### config.mk
export PLATFORM = ihp-sg13g2
export DESIGN_NAME = alarm_snooze_controller
export DESIGN_NICKNAME = d
export VERILOG_FILES = /design/src/rtl/clock_pkg.sv /design/src/rtl/time_offset_adder.sv /design/src/rtl/alarm_snooze_controller.sv
export SDC_FILE = /design/constraint.sdc
export NUM_CORES = 1
export LEC_CHECK = 0
export BUFFER_PORTS_ARGS = -buffer_cell sg13g2_buf_2
export CAP_MARGIN = 20
export CORE_ASPECT_RATIO = 1.2
export CORE_UTILIZATION = 40
export DETAILED_ROUTE_END_ITERATION = 8
export PLACE_DENSITY = 0.66
export SKIP_LAST_GASP = 1
export SYNTH_ARGS = -nofsm -noshare
export SYNTH_HDL_FRONTEND = slang
export SYNTH_SLANG_ARGS = --single-unit
### constraint.sdc
create_clock -name clk -period 1.16 [get_ports clk]
set_input_delay 0.29 -clock clk [delete_from_list [all_inputs] [get_ports clk]]
set_output_delay 0.29 -clock clk [all_outputs]
set_load 0.01 [all_outputs]
### src/rtl/clock_pkg.sv
// Shared time-of-day widths, wrap limits and the alarm sequencer state type.
package clock_pkg;

    localparam int MIN_W            = 6;
    localparam int HOUR_W           = 5;
    localparam int MINUTES_PER_HOUR = 60;
    localparam int HOURS_PER_DAY    = 24;

    typedef enum logic [1:0] {
        ALM_IDLE    = 2'd0,
        ALM_RINGING = 2'd1,
        ALM_SNOOZED = 2'd2
    } alarm_state_t;

endpackage

### src/rtl/time_offset_adder.sv
// Combinational hh:mm + minute-offset adder that wraps at 60 minutes and 24 hours.
module time_offset_adder
    import clock_pkg::*;
(
    input  logic [HOUR_W-1:0] hours_in,
    input  logic [MIN_W-1:0]  minutes_in,
    input  logic [MIN_W-1:0]  offset_minutes,
    output logic [HOUR_W-1:0] hours_out,
    output logic [MIN_W-1:0]  minutes_out
);

    localparam logic [MIN_W:0]  MIN_WRAP  = (MIN_W+1)'(MINUTES_PER_HOUR);
    localparam logic [HOUR_W:0] HOUR_WRAP = (HOUR_W+1)'(HOURS_PER_DAY);

    logic [MIN_W:0]  min_sum;
    logic            min_carry;
    logic [HOUR_W:0] hour_sum;

    // One extra bit on each sum so a carry is never lost before the wrap test.
    assign min_sum     = {1'b0, minutes_in} + {1'b0, offset_minutes};
    assign min_carry   = (min_sum >= MIN_WRAP);
    assign minutes_out = min_carry ? MIN_W'(min_sum - MIN_WRAP) : min_sum[MIN_W-1:0];

    assign hour_sum    = {1'b0, hours_in} + {{HOUR_W{1'b0}}, min_carry};
    assign hours_out   = (hour_sum >= HOUR_WRAP) ? HOUR_W'(hour_sum - HOUR_WRAP)
                                                 : hour_sum[HOUR_W-1:0];

endmodule

### src/rtl/alarm_snooze_controller.sv
// Alarm sequencer: starts a ring on an alarm-time rise, times it out, and
// re-rings after a bounded number of snoozes.
module alarm_snooze_controller
    import clock_pkg::*;
#(
    parameter int RING_MINUTES   = 5,
    parameter int SNOOZE_MINUTES = 9,
    parameter int MAX_SNOOZES    = 3
) (
    input  logic              clk,
    input  logic              rst,
    input  logic              minute_tick,
    input  logic [MIN_W-1:0]  curr_minutes,
    input  logic [HOUR_W-1:0] curr_hours,
    input  logic [MIN_W-1:0]  alarm_minutes,
    input  logic [HOUR_W-1:0] alarm_hours,
    input  logic              alarm_enable,
    input  logic              set_alarm,
    input  logic              set_time,
    input  logic              snooze_btn,
    input  logic              dismiss_btn,
    output logic              alarm_trigger,
    output logic              snoozed,
    output logic [2:0]        snooze_count,
    output logic [MIN_W-1:0]  next_ring_minutes,
    output logic [HOUR_W-1:0] next_ring_hours,
    output logic [1:0]        state
);

    localparam logic [3:0]       RING_LAST     = 4'(RING_MINUTES - 1);
    localparam logic [2:0]       MAX_CNT       = 3'(MAX_SNOOZES);
    localparam logic [MIN_W-1:0] SNOOZE_OFFSET = MIN_W'(SNOOZE_MINUTES);

    alarm_state_t      state_q, state_d;
    logic [3:0]        ring_cnt_q, ring_cnt_d;
    logic [2:0]        count_d;
    logic [MIN_W-1:0]  nr_min_d, snz_minutes;
    logic [HOUR_W-1:0] nr_hour_d, snz_hours;

    logic match, match_prev, snz_match, snz_match_prev;
    logic snooze_prev, dismiss_prev;
    logic match_rise, snz_rise, snooze_rise, dismiss_rise;

    assign match     = alarm_enable && (curr_minutes == alarm_minutes) && (curr_hours == alarm_hours);
    assign snz_match = (curr_minutes == next_ring_minutes) && (curr_hours == next_ring_hours);

    // Rise detection keeps a minute-long match or a held button to a single action.
    assign match_rise   = match && !match_prev;
    assign snz_rise     = snz_match && !snz_match_prev;
    assign snooze_rise  = snooze_btn && !snooze_prev;
    assign dismiss_rise = dismiss_btn && !dismiss_prev;

    assign state = state_q;

    time_offset_adder u_snooze_adder (
        .hours_in       (curr_hours),
        .minutes_in     (curr_minutes),
        .offset_minutes (SNOOZE_OFFSET),
        .hours_out      (snz_hours),
        .minutes_out    (snz_minutes)
    );

    always_comb begin
        state_d    = state_q;
        ring_cnt_d = ring_cnt_q;
        count_d    = snooze_count;
        nr_min_d   = next_ring_minutes;
        nr_hour_d  = next_ring_hours;

        if (set_alarm || !alarm_enable) begin
            state_d = ALM_IDLE;
        end else if (set_time && state_q != ALM_IDLE) begin
            state_d = ALM_IDLE;
        end else begin
            case (state_q)
                ALM_IDLE: begin
                    if (match_rise) begin
                        state_d    = ALM_RINGING;
                        ring_cnt_d = '0;
                        count_d    = '0;
                    end
                end
                ALM_RINGING: begin
                    if (dismiss_rise) begin
                        state_d = ALM_IDLE;
                    end else if (minute_tick && ring_cnt_q == RING_LAST) begin
                        state_d = ALM_IDLE;
                    end else begin
                        if (minute_tick) ring_cnt_d = ring_cnt_q + 4'd1;
                        if (snooze_rise && snooze_count < MAX_CNT) begin
                            state_d   = ALM_SNOOZED;
                            count_d   = snooze_count + 3'd1;
                            nr_min_d  = snz_minutes;
                            nr_hour_d = snz_hours;
                        end
                    end
                end
                ALM_SNOOZED: begin
                    if (dismiss_rise) begin
                        state_d = ALM_IDLE;
                    end else if (snz_rise) begin
                        state_d    = ALM_RINGING;
                        ring_cnt_d = '0;
                    end
                end
                default: state_d = ALM_IDLE;
            endcase
        end

        // Any exit to IDLE ends the alarm event; the snooze target is kept.
        if (state_d == ALM_IDLE) begin
            ring_cnt_d = '0;
            count_d    = '0;
        end
    end

    always_ff @(posedge clk or negedge rst) begin
        if (!rst) begin
            state_q           <= ALM_IDLE;
            ring_cnt_q        <= '0;
            snooze_count      <= '0;
            next_ring_minutes <= '0;
            next_ring_hours   <= '0;
            alarm_trigger     <= 1'b0;
            snoozed           <= 1'b0;
            match_prev        <= 1'b0;
            snz_match_prev    <= 1'b0;
            snooze_prev       <= 1'b0;
            dismiss_prev      <= 1'b0;
        end else begin
            state_q           <= state_d;
            ring_cnt_q        <= ring_cnt_d;
            snooze_count      <= count_d;
            next_ring_minutes <= nr_min_d;
            next_ring_hours   <= nr_hour_d;
            alarm_trigger     <= (state_d == ALM_RINGING);
            snoozed           <= (state_d == ALM_SNOOZED);
            match_prev        <= match;
            snz_match_prev    <= snz_match;
            snooze_prev       <= snooze_btn;
            dismiss_prev      <= dismiss_btn;
        end
    end

endmodule

==> impl_results.md, run 1 <==
* Final WL at ~6 mm
* Critical path's largest stage delay at 240 ps
* Starting Density at 0.412
* Hold Path Stages at 1
* Vias/cell at 5.57
* Skew final at 3.04 ps
* Max-fanout violation count at 0
* Busiest grt layer: Metal2
* Yosys warning count at 1
* Final number of setup-violating endpoints at 0
* Most used flip-flop cell after synthesis: dfrbpq_1
* Longest Clk Path Bufs at 2
* Finished Core Util at 0.501
* Area share of the largest cell type after synthesis at 0.409
* Hold WC Path Type: in2reg
* Crit path buf inv count at 1
* Area after DPL at 0.00341 mm2
* DP HPWL at ~5.0 mm
* Syn Inst Count at around 180
* Post-synthesis sequential area ratio at 0.409
* Status: finished, final reports clean
* Clk Latency, worst-skew pair at about 200 ps
* TritonCTS clock tree: built
* DRC at 0
* Period utilisation layout at 0.926
* # port buffers at 47
* CTS Sinks at 24
* Fmax at 931 MHz
* Worst-path fanout max at 6
* Num CTS Buffers at 5
* Cell accounting for the most synthesized area: dfrbpq_1
* Critical Path RT at 1230 ps
* Pre-CTS WS at -129 ps
* Routability Congestion at between 0.5 and 0.6
* Final Hold Slack at 180 ps
* R2R Path Start: state[0]$_DFF_PN0_
* Final Max Slew Viols at 0
* Syn avg cell area at roughly 16 um2
* GR Util Metal2 at 0.155
* Fraction of layout cells with a size suffix above 1 at 0.248
* ANT cells at 0
* Metal3 Track Usage GR at 0.0863
* Setup Crit Path Kind: reg2reg
* RSZ-0062 raised after global routing: yes
* Number of well taps at 0
* Wire per inst at between 20 and 25 um
* I/O pin cnt at 48
* Die Wd at 112 um
* Drt pass-1 iters at 4
* Synth area leaders: dfrbpq_1, xnor2_1, nand2_1, xor2_1, o21ai_1
* Synthesized cell area at approximately 0.0029 mm2
* Vias in the first global route at 1472
* Reg area at 0.00118 mm2
* Maximum VDD drop at 3.28 mV
* Fin crit period at 1070 ps
* Core footprint at between 0.006 and 0.007 mm2
* Footprint of the multi-input gates at 0.00147 mm2
* P_leak at 232 nW
* Initial antenna violation count at 0
* Gr usage total at 0.0585
* Grt Metal4 use at 0.00204
* Hold Violations, Final at 0
* Initial drt markers at 63
* Global route overflow at 0
* Reg2reg setup slack at 90 ps
* Worst reg2reg path endpoint: snooze_count[0]$_DFFE_PN0P_
* Largest net degree at the start of global routing at 9
* DIE AREA at between 0.01 and 0.015 mm2
* Yosys cell types at 29
* Placed instance count at about 250
* Worst-margin pin slew at 210 ps
* Num rows at 24
* Post-synth top cells: dfrbpq_1, nand2_1, xnor2_1
* CTS H-Tree Depth at 2
* Crit path from: state[0]$_DFF_PN0_
* Hold EP: dismiss_prev$_DFF_PN0_
* Nature of the critical path endpoint: flop
* Clk root buf: buf_4
* Setup crit start kind: flop
* Hold Crit Start: dismiss_btn
* Final WS setup at 86.0 ps
* CP max stage cell: dfrbpq_1
* CP Cell Sequence: nand2b_1 > or4_1 > buf_1 > or2_1 > and3_1 > o21ai_1
* Post-route insts no fill at 258
* Overall Power at 1.62 mW
* #FFs+latches synth at 24
* Reg2Reg Depth at 6
* Worst EP arrival at 1140 ps
* First-pass GRT wire length at 9.11 mm
* Top Family by Delay on Critical Path: simple AND/OR/NAND/NOR gates
* Die height at between 100 and 150 um
* Count leader, synth: dfrbpq_1
* Layout filler cell count at 428
* Max-Cap Viols at 0
* Syn_nets at 207
* Worst rel slew slack at 0.916
* Setup TNS at 0 ps
* Routed Antenna Nets at 0
* Final #Nets at 290
* Finished layout cell area at 0.00349 mm2
* Reg clk slew, reported paths at 50 ps
* Area grow syn2layout at 21.5%
* PD cells at 464 mW/mm2
* Vias after detailed routing at 1436
[state kept, by name, indices dropped and copies added, names as in the netlist, 3 cells and up]
| register | flops |
|---|---|
| snooze_count | 3 |
| ring_cnt_q | 4 |
| next_ring_hours | 5 |
| next_ring_minutes | 6 |
[what timing repair did]
action | CTS | global route
setup buffers | 0 | 1
hold buffers | 0 | 0
resized for setup | 0 | 2
endpoints found under the hold margin | 0 | 0
pin swaps | 1 | 0
endpoints found under the setup margin | 1 | 9
[worst reg2reg max path, delay by kind of cell, from the launching register on]
| family | cells | stage delay, ps |
|---|---|---|
| simple gates | 4 | 530 |
| flops | 1 | 240 |
| buf+inv | 1 | 90 |
| compound gates | 1 | 90 |
[how the worst max path moves through the flow]
stage                                                end  slack (ps)  depth (start not counted)
after CTS                      ring_cnt_q[0]$_DFFE_PN0P_          40                          5
after global routing           ring_cnt_q[1]$_DFFE_PN0P_          -4                          6
after floorplan           next_ring_hours[4]$_DFFE_PN0P_          60                          6
after global placement         ring_cnt_q[3]$_DFFE_PN0P_        -110                          6
after detailed placement       ring_cnt_q[0]$_DFFE_PN0P_        -130                          6
final                        snooze_count[0]$_DFFE_PN0P_          90                          6
[logic make-up (layout without fill, tap and decap cells)]
kind of cell    after synthesis  in the layout  synth area share
buf+inv                      18             99            0.0809
xor+xnor                     29             29             0.147
compound gates               37             37             0.126
flops                        24             24             0.409
simple gates                 69             69             0.237
[area by class of cell]
cell class                      instances  share of cell area
Multi-Input combinational cell        135               0.420
Inverter                                7              0.0109
Timing Repair Buffer                   87               0.211
Clock buffer                            5              0.0208
Sequential cell                        24               0.337
[cells in the final DEF (no fill, tap or decap), drive strengths merged]
master | synthesis | layout
nor4 | 7 | 7
nor2b | 4 | 4
nand3b | 1 | 1
a22oi | 5 | 5
or3 | 2 | 2
inv | 7 | 7
dfrbpq | 24 | 24
xor2 | 11 | 11
or4 | 1 | 1
nand2b | 10 | 10
nand2 | 23 | 23
nor3 | 2 | 2
o21ai | 17 | 17
and3 | 2 | 2
a21oi | 10 | 10
xnor2 | 18 | 18
nand3 | 5 | 5
and4 | 1 | 1
a21o | 5 | 5
or2 | 2 | 2
buf | 11 | 92
nand4 | 5 | 5
nor2 | 4 | 4
[per-layer routing]
metal	routed length, um	up-vias
Metal2	3170	626
Metal4	131	0
Metal1	-	789
Metal5	0	-
Metal3	2580	21
[where the power goes]
part	internal, mW	switching, mW
combinational	0.0802	0.0880
clock	0.159	0.180
sequential	1.11	0.000596
total	1.35	0.269
(Power assumes the default switching activity.)
==> inputs of run 2 (changes only) <==
==> constraint.sdc (replaced) <==
create_clock -name clk -period 1.16 [get_ports clk]
set_input_delay 0.058 -clock clk [delete_from_list [all_inputs] [get_ports clk]]
set_output_delay 0.058 -clock clk [all_outputs]
set_load 0.01 [all_outputs]
==> run 2 against run 1 <==
  * Clock skew barely moved
  * Hold slack got worse by 120 ps
  * Global-route usage fell by 0.12 points
  * Sequential share of layout area rose by 0.66 points
  * Total power fell by 1.9%
  * Die area did not move
  * Core utilization fell by 0.81 points
  * Critical path type unchanged
  * Largest cell class unchanged
==> impl_results.md, run 2 (synthesis results as in run 1) <==
* Status: finished, final reports clean
* Final WL at 5.64 mm (-4.0%)
* Skew final at 3.46 ps (+0.416 ps)
* Hold Violations, Final at 0 (unchanged)
* Period utilisation layout at 0.920 (-0.00581)
* Final Max Slew Viols at 0 (unchanged)
* Fin crit period at 1070 ps (-6.73 ps)
* Final #Nets at 275 (-5.2%)
* Reg area at 0.00118 mm2 (+0.31%)
* Vias/cell at 5.75 (+3.3%)
* Num CTS Buffers at 5 (unchanged)
* Wire per inst at 23.2 um (+1.9%)
* Clk Latency, worst-skew pair at 190 ps (about the same)
* Hold WC Path Type: in2async
* RSZ-0062 raised after global routing: no
* Critical Path RT at 1220 ps (about the same)
* Setup Crit Path Kind: reg2reg
* Largest net degree at the start of global routing at 9 (unchanged)
* Most common cell after layout, fill and taps aside: buf_2
* CTS H-Tree Depth at 2 (unchanged)
* Worst rel slew slack at 0.912 (-0.00426)
* Setup TNS at 0 ps (unchanged)
* Worst-path fanout max at 5 (-1)
* Die height at 128 um (unchanged)
* Critical path's largest stage delay at 220 ps (-20 ps)
* Global route overflow at 0 (unchanged)
* ANT cells at 0 (unchanged)
* Regs by FF count: next_ring_minutes: 6 flops, next_ring_hours: 5 flops, ring_cnt_q: 4 flops
* Final number of setup-violating endpoints at 0 (unchanged)
* Routability Congestion at 0.508 (+0.34%)
* Setup crit start kind: flop
* Nature of the critical path endpoint: flop
* DIE AREA at 0.0144 mm2 (unchanged)
* Top reg by flops: next_ring_minutes
* I/O pin cnt at 48 (unchanged)
* Reg clk slew, reported paths at 40 ps (about the same)
* CP Cell Sequence: buf_1 > nor4_1 > nand4_1 > and3_1 > o21ai_1
* Fmax at 937 MHz (+0.63%)
* Layout filler cell count at 422 (-1.4%)
* Worst-margin pin slew at 220 ps (+10.7 ps)
* Clk root buf: buf_4
* Longest Clk Path Bufs at 2 (unchanged)
* DP HPWL at 4.80 mm (-3.8%)
* Vias after detailed routing at 1397 (-2.7%)
* Footprint of the multi-input gates at 0.00146 mm2 (-0.12%)
* Area grow syn2layout at 19.5%
* Number of flip-flops in the largest register at 6 (unchanged)
* CP max stage cell: nor4_1
* Max-fanout violation count at 0 (unchanged)
* Die Wd at 112 um (unchanged)
* PD cells at 463 mW/mm2 (-0.31%)
* Placed instance count at 232 (-7.9%)
* Gr usage total at 0.0573 (-0.00117)
* Commonest cells after routing, fill and taps aside: buf_2, nand2_1, dfrbpq_1
* Starting Density at 0.412 (unchanged)
* Initial drt markers at 53 (-16%)
* CTS Sinks at 24 (unchanged)
* Max-Cap Viols at 0 (unchanged)
* Drt pass-1 iters at 4 (unchanged)
* P_leak at 237 nW (+2.1%)
* First-pass GRT wire length at 9.02 mm (-0.96%)
* Num rows at 24 (unchanged)
* Reg2Reg Depth at 5 (-1)
* Worst EP arrival at 1130 ps (about the same)
* Vias in the first global route at 1408 (-4.3%)
* Routed Antenna Nets at 0 (unchanged)
* Fraction of layout cells with a size suffix above 1 at 0.267 (+0.0194)
* DRC at 0 (unchanged)
* Post-route insts no fill at 243 (-5.8%)
* Initial antenna violation count at 0 (unchanged)
* # port buffers at 47 (unchanged)
* Number of well taps at 0 (unchanged)
* TritonCTS clock tree: built
* Core footprint at 0.00697 mm2 (unchanged)
* Maximum VDD drop at 1.84 mV (-44%)
-- run 2: changes by cell type in the layout (fill, tap and decap cells not counted), moves of 2 or more --
cell,change
buf_4,-2
dfrbpq_1,-2
dlygate4sd3_1,+2
buf_1,-17
buf_8,+3
dfrbpq_2,+2
-- run 2: area by class of cell --
class,count,share of cell area
Multi-Input combinational cell,135,0.427
Timing Repair Buffer,72,0.197
Inverter,7,0.0111
Clock buffer,5,0.0211
Sequential cell,24,0.344
-- run 2: timing repair --
item                                   in CTS  in global routing
hold buffers                                2                  0
gates resized for setup                     0                  3
setup buffers                               0                  4
setup endpoints to repair                   0                  4
endpoints found under the hold margin       2                  0
-- run 2: critical path: cells and delay by family (launching register included) --
kind,cells,cell delay (ps)
simple gates,3,570
buf+inv,1,110
compound gates,1,90
flops,1,180
-- run 2: worst paths after layout --
path | start | end | slack [ps]
setup / recovery | snoozed$_DFF_PN0_ | snooze_count[0]$_DFFE_PN0P_ | 90
max in group asynchronous | rst | snoozed$_DFF_PN0_ | 810
hold / removal | rst | snooze_count[2]$_DFFE_PN0P_ | 60
setup reg to reg | snoozed$_DFF_PN0_ | snooze_count[0]$_DFFE_PN0P_ | 90
hold reg to reg | snooze_count[2]$_DFFE_PN0P_ | snooze_count[2]$_DFFE_PN0P_ | 280
min in group clk | curr_minutes[0] | next_ring_minutes[0]$_DFFE_PN0P_ | 90
-- run 2: metal layers --
metal   global-route usage  vias to the layer above  routed length [um]
Metal5                   0                        -                   0
Metal4                   0                        0                 173
Metal3              0.0906                       28                2550
Metal2               0.146                      610                2910
Metal1                   -                      759                   -
-- run 2: power by group --
part           internal, mW  switching (mW)  total (mW)
logic                0.0753          0.0824       0.158
registers              1.11        0.000577        1.11
clock network         0.159           0.159       0.317
total                  1.35           0.242        1.59
-- run 2: stage by stage --
stage / utilization / total power, mW / setup slack [ps] / hold slack [ps] / area, um2
after detailed placement: 0.472 / 1.28 / 61.5 / 158 / 3290
after floorplan: - / 1.22 / 174 / 90.2 / 2870
after global routing: 0.493 / 1.64 / 4.34 / 54.7 / 3430
after CTS: 0.488 / 1.60 / 40.9 / 63.0 / 3400
after global placement: 0.472 / 1.28 / 30.7 / 157 / 3290
final: 0.493 / 1.59 / 92.8 / 63.5 / 3430
==> inputs of run 3 (changes only) <==
--- a/config.mk
+++ b/config.mk
@@ -5,6 +5,7 @@
 export SDC_FILE = /design/constraint.sdc
 export NUM_CORES = 1
 export LEC_CHECK = 0
+export ABC_AREA = 1
 export BUFFER_PORTS_ARGS = -buffer_cell sg13g2_buf_2
 export CAP_MARGIN = 20
 export CORE_ASPECT_RATIO = 1.2
==> run 3 against run 2 <==
  * Global-route usage increased by 0.38 points
  * Sequential power about the same
  * Synthesized cell count increased by 19%
  * Setup slack got worse by 110 ps
  * The run now ends with setup timing unresolved
  * Cell count increased by 28%
  * Core utilization increased by 7.5 points
  * Clock skew increased by 1.9 ps
  * Non-clock buffer count increased by 27
==> impl_results.md, run 3 <==
* Core footprint at 0.00664 mm2 (-4.8%)
* Reg2reg setup slack at -20 ps (-110 ps)
* Post-synth top cells: nand2_1, inv_1, dfrbpq_1
* Critical path's largest stage delay at 200 ps (-20 ps)
* CTS Sinks at 24 (unchanged)
* Final WL at 6.10 mm (+8.2%)
* Regs by FF count: next_ring_minutes: 6 flops, next_ring_hours: 5 flops, ring_cnt_q: 4 flops
* Count leader, synth: nand2_1
* Synthesized cell area at 0.00282 mm2 (-1.8%)
* Largest net degree at the start of global routing at 9 (unchanged)
* Critical Path RT at 1230 ps (about the same)
* Worst-path fanout max at 3 (-2)
* DRC at 0 (unchanged)
* RSZ-0062 raised after global routing: yes
* Violations in the final reports: setup timing
* Skew final at 5.40 ps (+1.94 ps)
* Final number of setup-violating endpoints at 2 (+2)
* Syn_nets at 241 (+16%)
* Initial antenna violation count at 0 (unchanged)
* # port buffers at 47 (unchanged)
* Worst EP arrival at 1250 ps (+120 ps)
* Num CTS Buffers at 5 (unchanged)
* Setup crit start kind: flop
* Period utilisation layout at 1.02 (+0.0970)
* Hold WC Path Type: in2async
* Combinational power share at 0.104 (+0.005)
* Worst rel slew slack at 0.908 (-0.00460)
* Drt pass-1 iters at 4 (unchanged)
* Top Family by Delay on Critical Path: simple AND/OR/NAND/NOR gates
* Max-Cap Viols at 0 (unchanged)
* Top reg by flops: next_ring_minutes
* Cell accounting for the most synthesized area: dfrbpq_1
* Vias/cell at 5.03 (-13%)
* Sequential share of power at 0.690 (-0.011)
* Clk pwr share at 0.207 (+0.007)
* Net Sw Frac at 0.165 (+0.0125)
* Final #Nets at 343 (+25%)
* Die height at 127 um (-0.67%)
* Max-fanout violation count at 0 (unchanged)
* Final Max Slew Viols at 0 (unchanged)
* Global route overflow at 0 (unchanged)
* Final WS setup at -19.8 ps (-113 ps)
* CP Cell Sequence: xnor2_1 > nand2_1 > nor3_2 > nand4_1 > buf_2 > a21oi_2 > nand2_2 > nand2_2 > nand2_1 > nand2_1
* Status: complete, but fails checks
* Yosys cell types at 26 (-10%)
* Finished Core Util at 0.568 (+0.0750)
* Syn Inst Count at 211 (+19%)
* Starting Density at 0.425 (+0.0127)
* Number of well taps at 0 (unchanged)
* CP max stage cell: dfrbpq_2
* Num rows at 23 (-4.2%)
* Synth area leaders: dfrbpq_1, nand2_1, o21ai_1, inv_1, xor2_1
* Reg clk slew, reported paths at 50 ps (about the same)
* Yosys warning count at 1 (unchanged)
* Commonest cells after routing, fill and taps aside: buf_2, buf_1, nand2_1
* Longest Clk Path Bufs at 2 (unchanged)
* DIE AREA at 0.0142 mm2 (-1.3%)
* Clk Latency, worst-skew pair at 190 ps (about the same)
* Syn avg cell area at 13.4 um2 (-18%)
* Maximum VDD drop at 4.21 mV (+130%)
* Area share of the largest cell type after synthesis at 0.417 (+0.00761)
* P_leak at 192 nW (-19%)
* TritonCTS clock tree: built
* Hold Violations, Final at 0 (unchanged)
* DP HPWL at 5.06 mm (+5.3%)
* Vias after detailed routing at 1564 (+12%)
* Sw power at 265 uW (+9.6%)
* Gr usage total at 0.0612 (+0.00382)
* #FFs+latches synth at 24 (unchanged)
* Fmax at 848 MHz (-9.5%)
* Area grow syn2layout at 33.6%
* Clk root buf: buf_4
* Wire per inst at 19.6 um (-15%)
* P_int at 1.34 mW (-0.22%)
* PD cells at 427 mW/mm2 (-7.7%)
* Fraction of layout cells with a size suffix above 1 at 0.260 (-0.00704)
* ANT cells at 0 (unchanged)
* Fin crit period at 1180 ps (+113 ps)
* Routability Congestion at 0.514 (+1.1%)
* Most frequent CP cell: nand2_1
* I/O pin cnt at 48 (unchanged)
* Crit path buf inv count at 1 (unchanged)
* Nature of the critical path endpoint: flop
* Most common cell after layout, fill and taps aside: buf_2
* Post-synthesis sequential area ratio at 0.417 (+0.00761)
* CTS H-Tree Depth at 2 (unchanged)
* Most used flip-flop cell after synthesis: dfrbpq_1
* Setup TNS at -39.6 ps (-39.6 ps)
* Initial drt markers at 76 (+43%)
* First-pass GRT wire length at 9.58 mm (+6.2%)
* Number of flip-flops in the largest register at 6 (unchanged)
* Vias in the first global route at 1612 (+14%)
* Worst-margin pin slew at 232 ps (+11.5 ps)
* Die Wd at 112 um (-0.64%)
* Routed Antenna Nets at 0 (unchanged)
* Setup Crit Path Kind: reg2reg
run 3: cell types whose count changed in the layout (fill, tap and decap cells not counted), sizes merged, moves of 8 or more:
| cell | previous run | this run |
|---|---|---|
| nand2 | 23 | 45 |
| buf | 75 | 102 |
| nand3 | 5 | 13 |
| xnor2 | 18 | 9 |
| inv | 7 | 30 |
| nand2b | 10 | 1 |
| nor2 | 4 | 20 |
run 3: worst paths after layout:
path,cells after the start,end,startpoint
worst max-delay path,10,snooze_count[0]$_DFFE_PN0P_,next_ring_minutes[3]$_DFFE_PN0P_
worst min register to register,2,snooze_count[2]$_DFFE_PN0P_,snooze_count[2]$_DFFE_PN0P_
worst max register to register,10,snooze_count[0]$_DFFE_PN0P_,next_ring_minutes[3]$_DFFE_PN0P_
max in group asynchronous,2,snz_match_prev$_DFF_PN0_,rst
min in group clk,4,next_ring_hours[4]$_DFFE_PN0P_,curr_hours[4]
worst min-delay path,1,next_ring_minutes[5]$_DFFE_PN0P_,rst
run 3: repair_timing:
item / CTS / global route
pin swaps: 0 / 11
hold buffers: 2 / 0
endpoints found under the setup margin: 7 / 14
setup buffers: 0 / 7
hold endpoints to repair: 2 / 0
resized for setup: 4 / 11
run 3: cell families (layout without fill, tap and decap cells):
group | Yosys count | count (layout) | synth area share
flip-flops | 24 | 24 | 0.417
AND/OR/NAND/NOR | 99 | 99 | 0.293
buffers and inverters | 34 | 134 | 0.0740
XOR/XNOR | 19 | 19 | 0.0978
AO/OA/AOI/OAI | 35 | 35 | 0.118
run 3: layout make-up:
type | count | area (um2)
Inverter | 30 | 171
Timing Repair Buffer | 99 | 856
Multi-Input combinational cell | 153 | 1490
Fill cell | 414 | 2870
Clock buffer | 5 | 72.6
Sequential cell | 24 | 1180
run 3: routing by layer:
layer	wire length (um)	track usage
Metal2	3250	0.150
Metal3	2780	0.101
Metal4	63	0
Metal5	0	0
run 3: power groups by stage:
stage	logic, mW	registers (mW)	clock network, mW
global route	0.186	1.11	0.378
CTS	0.165	1.11	0.347
global placement	0.159	1.12	0
finish	0.167	1.11	0.332
floorplan	0.0695	1.12	0
detailed placement	0.160	1.12	0
run 3: worst reg2reg max path: cells and delay by family (launching register included):
family | cells | stage delay, ps
xor+xnor | 1 | 90
flops | 1 | 200
compound gates | 1 | 80
buf+inv | 1 | 120
simple gates | 7 | 580
run 3: metrics by stage:
| step | cells | instance area [um2] | setup slack [ps] | hold WS, ps | total power [mW] |
|---|---|---|---|---|---|
| finish | 311 | 3770 | -19.8 | 101 | 1.61 |
| global route | 311 | 3770 | -139 | 92.5 | 1.67 |
| CTS | 304 | 3670 | -29.5 | 97.0 | 1.62 |
| detailed placement | 297 | 3550 | -92.6 | 156 | 1.28 |
| global placement | 297 | 3550 | -55.2 | 155 | 1.28 |
| floorplan | 211 | 2820 | 23.7 | 90.2 | 1.19 |
